The PDK used here is IHP SG13G2 with a modified .lib file: the timing, capacitance and power values were changed, while the .lef, .gds and wire RC files are unchanged. All results below are for the modified .lib, and differ from what the original PDK gives.

--- src/rtl/gaussian_frame_ctrl.sv ---
// gaussian_frame_ctrl: gaussian filter frame sequencer (clear, admit W*H pixels, count outputs, pulse done); GFC_TIMEOUT_EN adds a drain watchdog
module gaussian_frame_ctrl #(
  parameter int IMAGE_WIDTH    = 640,
  parameter int IMAGE_HEIGHT   = 480,
  parameter int TIMEOUT_CYCLES = 4096
) (
  input  logic        clk,
  input  logic        rst,
  input  logic        start,
  output logic        busy,
  output logic        done,
  output logic        err,
  input  logic        src_valid,
  output logic        src_ready,
  output logic        flt_in_valid,
  input  logic        flt_in_ready,
  input  logic        flt_out_valid,
  input  logic        flt_out_ready,
  output logic        flt_clear,
  output logic [15:0] frame_cnt
);
  localparam int N_IN  = IMAGE_WIDTH * IMAGE_HEIGHT;
  localparam int N_OUT = (IMAGE_WIDTH - 2) * (IMAGE_HEIGHT - 2);
  localparam int IW    = N_IN > 1 ? $clog2(N_IN) : 1;
  localparam int OW    = N_OUT > 1 ? $clog2(N_OUT) : 1;

  typedef enum logic [2:0] {IDLE, CLEAR, STREAM, DRAIN, DONE} state_t;

  state_t        state, state_nxt;
  logic [IW-1:0] in_cnt;
  logic [OW-1:0] out_cnt;
  logic          in_done, out_done;
  logic          in_hs, out_hs, in_last, out_last, out_fin, timeout;

  assign in_hs        = state == STREAM && src_valid && flt_in_ready;
  assign out_hs       = (state == STREAM || state == DRAIN) && !out_done && flt_out_valid && flt_out_ready;
  assign in_last      = in_hs && in_cnt == IW'(N_IN - 1);
  assign out_last     = out_hs && out_cnt == OW'(N_OUT - 1);
  assign out_fin      = out_done || out_last;
  assign busy         = state != IDLE;
  assign done         = state == DONE;
  assign flt_clear    = state == CLEAR;
  assign src_ready    = state == STREAM && flt_in_ready;
  assign flt_in_valid = state == STREAM && src_valid;

`ifdef GFC_TIMEOUT_EN
  localparam int SW = $clog2(TIMEOUT_CYCLES + 1);
  logic [SW-1:0] stall;
  logic          abort;
  assign timeout = state == DRAIN && !out_hs && stall == SW'(TIMEOUT_CYCLES - 1);
  assign err     = state == DONE && abort;
  // drain stall counter and a flag marking the coming DONE as a watchdog abort
  always_ff @(posedge clk or negedge rst) begin
    if (!rst) begin
      stall <= '0;
      abort <= 1'b0;
    end else begin
      stall <= (state == DRAIN && !out_hs) ? stall + SW'(1) : '0;
      abort <= timeout;
    end
  end
`else
  assign timeout = 1'b0;
  assign err     = 1'b0;
`endif

  // state register
  always_ff @(posedge clk or negedge rst) begin
    if (!rst) state <= IDLE;
    else      state <= state_nxt;
  end

  // next state; DONE is reached as soon as both sides finish, even in the same cycle
  always_comb begin
    state_nxt = state;
    case (state)
      IDLE:    state_nxt = start ? CLEAR : IDLE;
      CLEAR:   state_nxt = STREAM;
      STREAM:  state_nxt = in_last ? (out_fin ? DONE : DRAIN) : STREAM;
      DRAIN:   state_nxt = ((in_done && out_fin) || timeout) ? DONE : DRAIN;
      default: state_nxt = IDLE;
    endcase
  end

  // pixel counters, completion flags and the completed-frame counter
  always_ff @(posedge clk or negedge rst) begin
    if (!rst) begin
      in_cnt    <= '0;
      out_cnt   <= '0;
      in_done   <= 1'b0;
      out_done  <= 1'b0;
      frame_cnt <= '0;
    end else begin
      if (state == IDLE && start) begin
        in_cnt  <= '0;
        out_cnt <= '0;
      end else begin
        if (in_hs)  in_cnt  <= in_cnt + IW'(1);
        if (out_hs) out_cnt <= out_cnt + OW'(1);
      end
      if (state == CLEAR) begin
        in_done  <= 1'b0;
        out_done <= 1'b0;
      end else begin
        if (in_last)  in_done  <= 1'b1;
        if (out_last) out_done <= 1'b1;
      end
      if (state == DONE && !err) frame_cnt <= frame_cnt + 16'd1;
    end
  end
endmodule
--- config.mk ---
export PLATFORM = ihp-sg13g2
export DESIGN_NAME = gaussian_frame_ctrl
export DESIGN_NICKNAME = d
export VERILOG_FILES = /design/src/rtl/gaussian_frame_ctrl.sv
export SDC_FILE = /design/constraint.sdc
export NUM_CORES = 1
export LEC_CHECK = 0
export BUFFER_PORTS_ARGS = -buffer_cell sg13g2_buf_2
export CORE_MARGIN = 20
export CORE_UTILIZATION = 25
export DETAILED_ROUTE_END_ITERATION = 7
export GPL_ROUTABILITY_DRIVEN = 0
export LIB_FILES = /design/modified/sg13g2_stdcell_typ_1p20V_25C.lib
export SLEW_MARGIN = 40
export SYNTH_ARGS = -nofsm -noshare
export SYNTH_HDL_FRONTEND = slang
export SYNTH_SLANG_ARGS = --single-unit
export TNS_END_PERCENT = 100
--- constraint.sdc ---
create_clock -name clk -period 1.95 [get_ports clk]
set_input_delay 0.39 -clock clk [delete_from_list [all_inputs] [get_ports clk]]
set_output_delay 0.39 -clock clk [all_outputs]
set_load 0.02 [all_outputs]
--- ihp-sg13g2_excerpts/config.mk ---
# From ihp-sg13g2/config.mk (excerpt)
# A value set with ?= is a default, which the design's own settings replace.
export DONT_USE_CELLS += \
sg13g2_lgcp_1 \
sg13g2_sighold \
sg13g2_slgcp_1 \
sg13g2_dfrbp_2
export MIN_ROUTING_LAYER    ?= Metal2
export MAX_ROUTING_LAYER    ?= Metal5
--- ihp-sg13g2_excerpts/tech.lef ---
# From ihp-sg13g2/lef/sg13g2_tech.lef (excerpt)
LAYER Metal1
  TYPE ROUTING ;
  DIRECTION HORIZONTAL ;
  PITCH 0.42 ;
  WIDTH 0.16 ;
END Metal1
LAYER Metal2
  TYPE ROUTING ;
  DIRECTION VERTICAL ;
  PITCH 0.48 ;
  WIDTH 0.20 ;
END Metal2
LAYER Metal3
  TYPE ROUTING ;
  DIRECTION HORIZONTAL ;
  PITCH 0.42 ;
  WIDTH 0.20 ;
END Metal3
LAYER Metal4
  TYPE ROUTING ;
  DIRECTION VERTICAL ;
  PITCH 0.48 ;
  WIDTH 0.20 ;
END Metal4
LAYER Metal5
  TYPE ROUTING ;
  DIRECTION HORIZONTAL ;
  PITCH 0.42 ;
  WIDTH 0.20 ;
END Metal5
# From ihp-sg13g2/lef/sg13g2_stdcell.lef (excerpt)
SITE CoreSite
  CLASS CORE ;
  SIZE 0.48 BY 3.78 ;
END CoreSite
--- ihp-sg13g2_excerpts/setRC.tcl ---
# From ihp-sg13g2/setRC.tcl (excerpt)
# Resistance in kohm and capacitance in pF, per um of wire. Final timing uses extracted values instead.
set_layer_rc -layer Metal2 -resistance 2.53519E-03 -capacitance 1.69121E-04
set_layer_rc -layer Metal3 -resistance 1.54329E-03 -capacitance 1.82832E-04
set_layer_rc -layer Metal4 -resistance 6.31424E-04 -capacitance 1.66454E-04
set_layer_rc -layer Metal5 -resistance 6.84051E-04 -capacitance 8.57431E-05
set_wire_rc -signal -resistance 2.07259E-03 -capacitance 1.73072E-04
set_wire_rc -clock -resistance 2.48603E-03 -capacitance 1.44812E-04
--- ihp-sg13g2_excerpts/modified/cells.lib ---
/* modified .lib (not the original values) */
/* Excerpt of the modified library that the flow read. Cells: for some kinds of gate, the type with
   the most instances after synthesis. It also covers part of the worst setup path after synthesis.
   Delay tables are given for some arcs of that path, cut to the rows and columns near its slews and
   loads. Further tables are examples, with their first few index points only. Other cells,
   attributes and tables are omitted. */
/* /design/modified/sg13g2_stdcell_typ_1p20V_25C.lib (modified) */
library (sg13g2_stdcell_typ_1p20V_25C) {
  delay_model : table_lookup;
  capacitive_load_unit (1,pf);
  leakage_power_unit : "1pW";
  time_unit : "1ns";
  voltage_unit : "1V";
  nom_voltage : 1.2;
  power_lut_template (POWER_7x7ds1) {
    variable_1 : input_transition_time;
    variable_2 : total_output_net_capacitance;
  }
  lu_table_template (TIMING_DELAY_7x7ds1) {
    variable_1 : input_net_transition;
    variable_2 : total_output_net_capacitance;
  }
  power_lut_template (passive_POWER_7x1ds1) {
    variable_1 : input_transition_time;
  }
  cell (sg13g2_a21oi_1) {
    area : 9.072;
    cell_leakage_power : 194.611;
    pin (Y) {
      direction : "output";
      function : "!((A1*A2)+B1)";
      timing () {
        related_pin : "A2";
        timing_sense : negative_unate;
        timing_type : combinational;
        cell_rise (TIMING_DELAY_7x7ds1) {
          index_1 ("0.0186, 0.0966");
          index_2 ("0.001, 0.0234, 0.039");
          values ( \
            "0.0708797, 0.240522, 0.357069", \
            "0.107231, 0.283332, 0.400061" \
          );
        }
      }
    }
    pin (A1) {
      direction : "input";
      capacitance : 0.0037674;
    }
    pin (A2) {
      direction : "input";
      capacitance : 0.00381186;
    }
    pin (B1) {
      direction : "input";
      capacitance : 0.00359786;
    }
  }
  cell (sg13g2_and2_1) {
    area : 9.072;
    cell_leakage_power : 216.048;
    pin (X) {
      direction : "output";
      function : "(A*B)";
      timing () {
        related_pin : "A";
        timing_sense : positive_unate;
        timing_type : combinational;
        cell_rise (TIMING_DELAY_7x7ds1) {
          index_1 ("0.0186, 0.0966");
          index_2 ("0.001, 0.0234, 0.039");
          values ( \
            "0.0769051, 0.156695, 0.207391", \
            "0.114245, 0.195164, 0.245772" \
          );
        }
      }
    }
    pin (A) {
      direction : "input";
      capacitance : 0.00223745;
    }
    pin (B) {
      direction : "input";
      capacitance : 0.00223179;
    }
  }
  cell (sg13g2_buf_1) {
    area : 7.2576;
    cell_leakage_power : 141.206;
    pin (X) {
      direction : "output";
      function : "A";
    }
    pin (A) {
      direction : "input";
      capacitance : 0.00291977;
    }
  }
  cell (sg13g2_buf_4) {
    area : 14.5152;
    pin (X) {
      direction : "output";
      function : "A";
      timing () {
        related_pin : "A";
        timing_sense : positive_unate;
        timing_type : combinational;
        cell_fall (TIMING_DELAY_7x7ds1) {
          index_1 ("0.0966, 0.174, 0.3294, 0.6408");
          index_2 ("0.001, 0.0936");
          values ( \
            "0.114822, 0.189813", \
            "0.143204, 0.220594", \
            "0.183591, 0.266552", \
            "0.236956, 0.330651" \
          );
        }
      }
    }
    pin (A) {
      direction : "input";
      capacitance : 0.00477577;
    }
  }
  cell (sg13g2_dfrbpq_1) {
    area : 48.9888;
    cell_leakage_power : 929.139;
    pin (Q) {
      direction : "output";
      function : "IQ";
      timing () {
        related_pin : "CLK";
        timing_sense : non_unate;
        timing_type : rising_edge;
        cell_rise (TIMING_DELAY_7x7ds1) {
          index_1 ("0.0186, 0.0966, 0.174");
          index_2 ("0.001, 0.0234, 0.039");
          values ( \
            "0.198516, 0.281376, 0.336387", \
            "0.246231, 0.329822, 0.38498", \
            "0.278831, 0.362268, 0.417412" \
          );
        }
      }
    }
    pin (CLK) {
      direction : "input";
      capacitance : 0.00288047;
      internal_power () {
        rise_power (passive_POWER_7x1ds1) {
          index_1 ("0.0186, 0.0966");
          values ( \
            "0.00983165, 0.00948784" \
          );
        }
      }
    }
    pin (D) {
      direction : "input";
      capacitance : 0.0014764;
    }
    pin (RESET_B) {
      direction : "input";
      capacitance : 0.00529013;
    }
    ff (IQ,IQN) {
      clear : "RESET_B'";
      clocked_on : "CLK";
      next_state : "D";
    }
  }
  cell (sg13g2_inv_1) {
    area : 5.4432;
    cell_leakage_power : 110.886;
    pin (Y) {
      direction : "output";
      function : "!(A)";
      timing () {
        related_pin : "A";
        timing_sense : negative_unate;
        timing_type : combinational;
        cell_rise (TIMING_DELAY_7x7ds1) {
          index_1 ("0.0186, 0.0966, 0.174");
          index_2 ("0.001, 0.0234");
          values ( \
            "0.031464, 0.129892", \
            "0.0609451, 0.19489", \
            "0.0756727, 0.246376" \
          );
        }
      }
    }
    pin (A) {
      direction : "input";
      capacitance : 0.00326889;
    }
  }
  cell (sg13g2_mux2_1) {
    area : 18.144;
    cell_leakage_power : 241.412;
    pin (X) {
      direction : "output";
      function : "(!S*A0)+(S*A1)";
      timing () {
        related_pin : "A0";
        timing_sense : positive_unate;
        timing_type : combinational;
        cell_rise (TIMING_DELAY_7x7ds1) {
          index_1 ("0.0186, 0.0966");
          index_2 ("0.001, 0.0234");
          values ( \
            "0.0902045, 0.170837", \
            "0.130753, 0.211765" \
          );
        }
      }
    }
    pin (A0) {
      direction : "input";
      capacitance : 0.00314202;
    }
    pin (A1) {
      direction : "input";
      capacitance : 0.00325961;
    }
    pin (S) {
      direction : "input";
      capacitance : 0.00570685;
    }
  }
  cell (sg13g2_nand2_1) {
    area : 7.2576;
    cell_leakage_power : 73.121;
    pin (Y) {
      direction : "output";
      function : "!(A*B)";
    }
    pin (A) {
      direction : "input";
      capacitance : 0.00320338;
    }
    pin (B) {
      direction : "input";
      capacitance : 0.00330571;
    }
  }
  cell (sg13g2_nand3b_1) {
    area : 12.7008;
    pin (Y) {
      direction : "output";
      function : "!(!A_N*B*C)";
      timing () {
        related_pin : "C";
        timing_sense : negative_unate;
        timing_type : combinational;
        cell_fall (TIMING_DELAY_7x7ds1) {
          index_1 ("0.0186, 0.0966, 0.174");
          index_2 ("0.001, 0.0234, 0.039");
          values ( \
            "0.0891474, 0.29054, 0.428498", \
            "0.126128, 0.335887, 0.474586", \
            "0.150856, 0.374481, 0.514985" \
          );
        }
      }
    }
    pin (A_N) {
      direction : "input";
      capacitance : 0.00246704;
    }
    pin (B) {
      direction : "input";
      capacitance : 0.00330013;
    }
    pin (C) {
      direction : "input";
      capacitance : 0.00331872;
    }
  }
  cell (sg13g2_nand4_1) {
    area : 10.8864;
    pin (Y) {
      direction : "output";
      function : "!(A*B*C*D)";
      timing () {
        related_pin : "C";
        timing_sense : negative_unate;
        timing_type : combinational;
        cell_fall (TIMING_DELAY_7x7ds1) {
          index_1 ("0.3294, 0.6408, 1.263");
          index_2 ("0.001, 0.0234, 0.039");
          values ( \
            "0.220871, 0.532787, 0.721583", \
            "0.273569, 0.650919, 0.856343", \
            "0.342408, 0.835815, 1.07875" \
          );
        }
      }
    }
    pin (A) {
      direction : "input";
      capacitance : 0.00318684;
    }
    pin (B) {
      direction : "input";
      capacitance : 0.00334148;
    }
    pin (C) {
      direction : "input";
      capacitance : 0.00336227;
    }
    pin (D) {
      direction : "input";
      capacitance : 0.00332927;
    }
  }
  cell (sg13g2_nor2_1) {
    area : 7.2576;
    cell_leakage_power : 136.824;
    pin (Y) {
      direction : "output";
      function : "!(A+B)";
      internal_power () {
        related_pin : "B";
        rise_power (POWER_7x7ds1) {
          index_1 ("0.0186, 0.0966, 0.174");
          index_2 ("0.001, 0.0234");
          values ( \
            "0.00163174, 0.00193694", \
            "0.00157081, 0.00175191", \
            "0.00168337, 0.00173576" \
          );
        }
      }
    }
    pin (A) {
      direction : "input";
      capacitance : 0.00294946;
    }
    pin (B) {
      direction : "input";
      capacitance : 0.00283149;
    }
  }
  cell (sg13g2_nor4_2) {
    area : 21.7728;
    pin (Y) {
      direction : "output";
      function : "!(A+B+C+D)";
      timing () {
        related_pin : "C";
        timing_sense : negative_unate;
        timing_type : combinational;
        cell_rise (TIMING_DELAY_7x7ds1) {
          index_1 ("0.0966, 0.174, 0.3294");
          index_2 ("0.001, 0.0468");
          values ( \
            "0.108255, 0.369071", \
            "0.123215, 0.391902", \
            "0.144673, 0.438163" \
          );
        }
      }
    }
    pin (A) {
      direction : "input";
      capacitance : 0.00558611;
    }
    pin (B) {
      direction : "input";
      capacitance : 0.00554565;
    }
    pin (C) {
      direction : "input";
      capacitance : 0.0055019;
    }
    pin (D) {
      direction : "input";
      capacitance : 0.00536795;
    }
  }
  cell (sg13g2_o21ai_1) {
    area : 9.072;
    cell_leakage_power : 183.628;
    pin (Y) {
      direction : "output";
      function : "!((A1+A2)*B1)";
      timing () {
        related_pin : "A1";
        timing_sense : negative_unate;
        timing_type : combinational;
        cell_rise (TIMING_DELAY_7x7ds1) {
          index_1 ("0.0186, 0.0966");
          index_2 ("0.001, 0.0234, 0.039");
          values ( \
            "0.0761993, 0.254935, 0.377322", \
            "0.108697, 0.291876, 0.414586" \
          );
        }
      }
    }
    pin (A1) {
      direction : "input";
      capacitance : 0.00330412;
    }
    pin (A2) {
      direction : "input";
      capacitance : 0.00327379;
    }
    pin (B1) {
      direction : "input";
      capacitance : 0.00314544;
    }
  }
  cell (sg13g2_or3_1) {
    area : 12.7008;
    cell_leakage_power : 152.404;
    pin (X) {
      direction : "output";
      function : "(A+B+C)";
      timing () {
        related_pin : "C";
        timing_sense : positive_unate;
        timing_type : combinational;
        cell_fall (TIMING_DELAY_7x7ds1) {
          index_1 ("0.0186, 0.0966");
          index_2 ("0.001, 0.0234");
          values ( \
            "0.123904, 0.206096", \
            "0.155436, 0.238344" \
          );
        }
      }
    }
    pin (A) {
      direction : "input";
      capacitance : 0.00241263;
    }
    pin (B) {
      direction : "input";
      capacitance : 0.0023507;
    }
    pin (C) {
      direction : "input";
      capacitance : 0.00223486;
    }
  }
  cell (sg13g2_tielo) {
    area : 7.2576;
    cell_leakage_power : 102.391;
    pin (L_LO) {
      direction : "output";
      function : "0";
    }
  }
  cell (sg13g2_xnor2_1) {
    area : 14.5152;
    cell_leakage_power : 294.098;
    pin (Y) {
      direction : "output";
      function : "!(A^B)";
      timing () {
        related_pin : "A";
        timing_sense : non_unate;
        timing_type : combinational;
        cell_rise (TIMING_DELAY_7x7ds1) {
          index_1 ("0.0186, 0.0966");
          index_2 ("0.001, 0.0234, 0.039");
          values ( \
            "0.0805062, 0.275894, 0.408994", \
            "0.121268, 0.323503, 0.457141" \
          );
        }
      }
      internal_power () {
        related_pin : "B";
        rise_power (POWER_7x7ds1) {
          index_1 ("0.0186, 0.0966, 0.174");
          index_2 ("0.001, 0.0234, 0.039");
          values ( \
            "0.00620463, 0.00617885, 0.00603808", \
            "0.00594163, 0.00606459, 0.00603471", \
            "0.00594598, 0.00607547, 0.00603257" \
          );
        }
      }
    }
    pin (A) {
      direction : "input";
      capacitance : 0.00612775;
    }
    pin (B) {
      direction : "input";
      capacitance : 0.00554626;
    }
  }
}
Results with the modified .lib:
# == The excerpt's cells in the synthesized netlist ==
# synth_cell_usage
cell_type,count,total_area_um2
dfrbpq_1,59,2890.3
nor2_1,37,268.5
xnor2_1,24,348.4
nand2_1,20,145.2
nand4_1,16,174.2
inv_1,14,76.2
o21ai_1,10,90.7
a21oi_1,9,81.6
buf_1,9,65.3
and2_1,7,63.5
or3_1,5,63.5
nand3b_1,4,50.8
nor4_2,1,21.8
mux2_1,1,18.1
buf_4,1,14.5
tielo,1,7.3
other types (13),75,865.4
all cells,293,5245.4

# == Slew, load and delay along the worst setup path after synthesis ==
# Ideal clock, no wire load.
# synth_path_start
path_kind,input port to flip-flop
input_arrival_ns,0.3900
# synth_path_arcs
cell_type,pins,edge_in_out,input_slew_ns,load_cap_pF,arc_delay_ns,out_arrival_ns
nand3b_1,C to Y,rise to fall,0.0000,0.0141,0.1971,0.5871
nor4_2,C to Y,fall to rise,0.2088,0.0360,0.3376,0.9247
nand4_1,C to Y,rise to fall,0.3422,0.0046,0.2732,1.1979
buf_4,A to X,fall to fall,0.1749,0.0265,0.1647,1.3626
or3_1,C to X,fall to fall,0.0467,0.0038,0.1454,1.5080
a21oi_1,A2 to Y,fall to rise,0.0431,0.0015,0.0859,1.5939
# synth_path_end
arrival_ns,1.5939
t_required_ns,1.7809
path_slack_ns,0.1870

Results with the modified .lib:
==> reports/qor.csv <==
metric,value,unit
status,finished with violations,
failing checks,max-fanout violations,
Power Density,589,mW/mm²
cells after synthesis,293,
Std-Cell Rows,37,
Area Overhead vs Synth,22.2,%
Final ANT Viol Nets,0,
Worst Hold Slack,0.281,ns
Internal Pwr Total,2990,µW
library cells used by synthesis,29,
DRT Wirelength,8.25,mm
Final Cycle Share,0.906,
global routing usage on Metal2,0.0894,
Mean Syn Cell Area,17.9,µm²
effective utilization at floorplan,0.260,
largest net degree at the start of global routing,17,
Clock Pin Slew Worst Setup and Hold Paths,0.03,ns
critical path's top delay family,simple AND/OR/NAND/NOR gates,
Max VDD drop,3460,µV
vias in the first global route,2291,
Slew HR,0.881,
antenna violations before repair,0,
Top Usage Layer GRT,Metal2,
crit path kind,register to register,
num tapcells,0,
# DRC,0,
Startpoint Class,register,
max-fanout violation count,1,
post-synth net total,300,
Vias per Instance,5.95,
width of the die,185,µm
dpl hpwl,6.22,mm
GRT Util Overall,0.0352,
total die area,0.0342,mm²
Sw Share,0.209,
P_leak,1.58,µW
CP Data Arrival Time,1.99,ns
Ports,29,
GRT Metal3 Usage,0.0553,
post-synthesis sequential area ratio,0.551,
#FFs+latches synth,59,
clock sink total,59,
global-route wire length before repair,13.8,mm
WL Metal4,135,µm
Clock Skew,0.00665,ns
Max Clock Freq,566,MHz
synthesized area,0.00525,mm²
DR iter-0 viols,107,
NetSw,790,µW
CTS tree,built,
Setup crit end kind,register,
max cap viols,0,
Crit-path slowest cell,dfrbpq_1,
CP required,2.18,ns
post_cts resized,0,
Final setup viols,0,
Total Power,3780,µW
Metal3 Routed Length,3.53,mm
"Min Clock Period, post-route",1.77,ns
Total Neg Setup Slack,0,ns
share of layout cells above drive strength 1,0.133,
cells along the critical path,nand2b_1 > nor4_2 > buf_1 > buf_1 > nand4_1 > xor2_1 > nor2_1,
Via Count,2147,
DIE HEIGHT,185,µm
CP max FO,7,
combinational power share,0.084,
WL Metal2,4.58,mm
fin worst setup slack,0.184,ns
H-tree depth,4,
Final #Nets,365,
# diodes,0,
PortBufs,27,
Num CTS Buffers,17,
fin. max-slew vios,0,
Core ar.,0.0202,mm²
number of hold buffers added after CTS,0,
Place WS,0.139,ns
setup bufs post-CTS,0,
clock network power share,0.462,
Hold Path Class,input port to async pin,
CP most frequent cell,buf_1,
Metal4 usage,0,
Worst-Margin Slew,0.298,ns
clk buf depth,2,
CP max stage delay,0.30,ns
unrepaired setup endpoints after global routing,no,
worst-skew pair later-pin latency,0.38,ns
root buffer cell,buf_8,
final count of hold timing violations,0,
"Warnings, synthesis",1,
final design utilization,0.317,
CP Buf/Inv Count,2,
drt first pass iters,4,
sequential power share,0.454,
Avg WL per Cell,22.9,µm
total gr overflow,0,
through the flow:
stage / instance area [µm²] / std cells
2_1_floorplan: 5250 / 293
3_3_place_gp: 5620 / 339
3_5_place_dp: 5620 / 339
4_1_cts: 6410 / 361
5_1_grt: 6410 / 361
6_report: 6410 / 361
synthesized netlist by cell type (all sizes together):
cell,n,area [µm²]
dfrbpq,59,2890
nor2,37,269
xnor2,24,348
nand2,20,145
nand3,19,172
xor2,19,276
nand4,16,174
inv,14,76.2
buf,11,88.9
o21ai,10,90.7
a21oi,9,81.6
nor3,8,79.8
and2,7,63.5
and4,6,87.1
nor4,5,65.3
or3,5,63.5
and3,4,50.8
nand2b,4,36.3
nand3b,4,50.8
nor2b,3,27.2
or4,3,43.5
a22oi,2,21.7
or2,2,18.1
mux2,1,18.1
tielo,1,7.26
power groups by stage:
stage | clock [µW] | sequential [µW] | combinational [µW]
6_report | 1750 | 1720 | 316
5_1_grt | 1820 | 1730 | 360
4_1_cts | 1770 | 1720 | 319
3_5_place_dp | 0 | 1730 | 317
3_3_place_gp | 0 | 1730 | 310
2_1_floorplan | 0 | 1720 | 194
metal layers:
metal | share of wire | vias up
Metal1 | - | 1178
Metal2 | 0.56 | 939
Metal3 | 0.43 | 28
Metal4 | 0.016 | 2
Metal5 | 0.00012 | -
flip-flops by register name (all words and copies together), names as in the netlist:
name	flops
frame_cnt	16
out_cnt	19
state	3
in_cnt	19
out_done	1
in_done	1
final cells by class:
type,instances,area (µm²)
fill,1299,13800
sequential,59,2890
multi-input combinational,208,2180
clock buffer,22,786
timing repair buffer,57,466
inverter,14,76.2
tie,1,7.26
logic make-up (layout without fill, tap and decap cells):
logic type	count (synthesis)	after routing	share of synthesized area
other cells	1	1	0.00138
mux	1	1	0.00346
compound gates	21	21	0.0370
buf+inv	25	93	0.0315
flops	59	59	0.551
simple gates	143	143	0.257
xor+xnor	43	43	0.119
path summary, 6_finish.rpt:
check / slack (ns) / end / startpoint / cells past startpoint
hold reg to reg: 0.38 / frame_cnt[15] / frame_cnt[15] / 1
setup / recovery: 0.18 / out_cnt[17] / state[2] / 7
min in group clk: 0.35 / in_cnt[0] / flt_in_ready / 4
max in group asynchronous: 1.07 / out_cnt[14] / rst / 3
hold / removal: 0.28 / in_cnt[2] / rst / 1
setup reg to reg: 0.18 / out_cnt[17] / state[2] / 7
cells in the final DEF (no fill, tap or decap), types with 3 or more instances in the layout:
master,netlist,final
dfrbpq_1,59,59
nor2_1,37,37
buf_1,9,33
buf_2,1,29
xnor2_1,24,24
nand2_1,20,20
nand3_1,19,19
xor2_1,19,19
nand4_1,16,16
buf_16,0,16
inv_1,14,14
o21ai_1,10,10
a21oi_1,9,9
nor3_1,7,7
and2_1,7,7
and4_1,6,6
or3_1,5,5
and3_1,4,4
nand2b_1,4,4
nand3b_1,4,4
nor4_1,4,4
nor2b_1,3,3
or4_1,3,3
(Power assumes the default switching activity.)
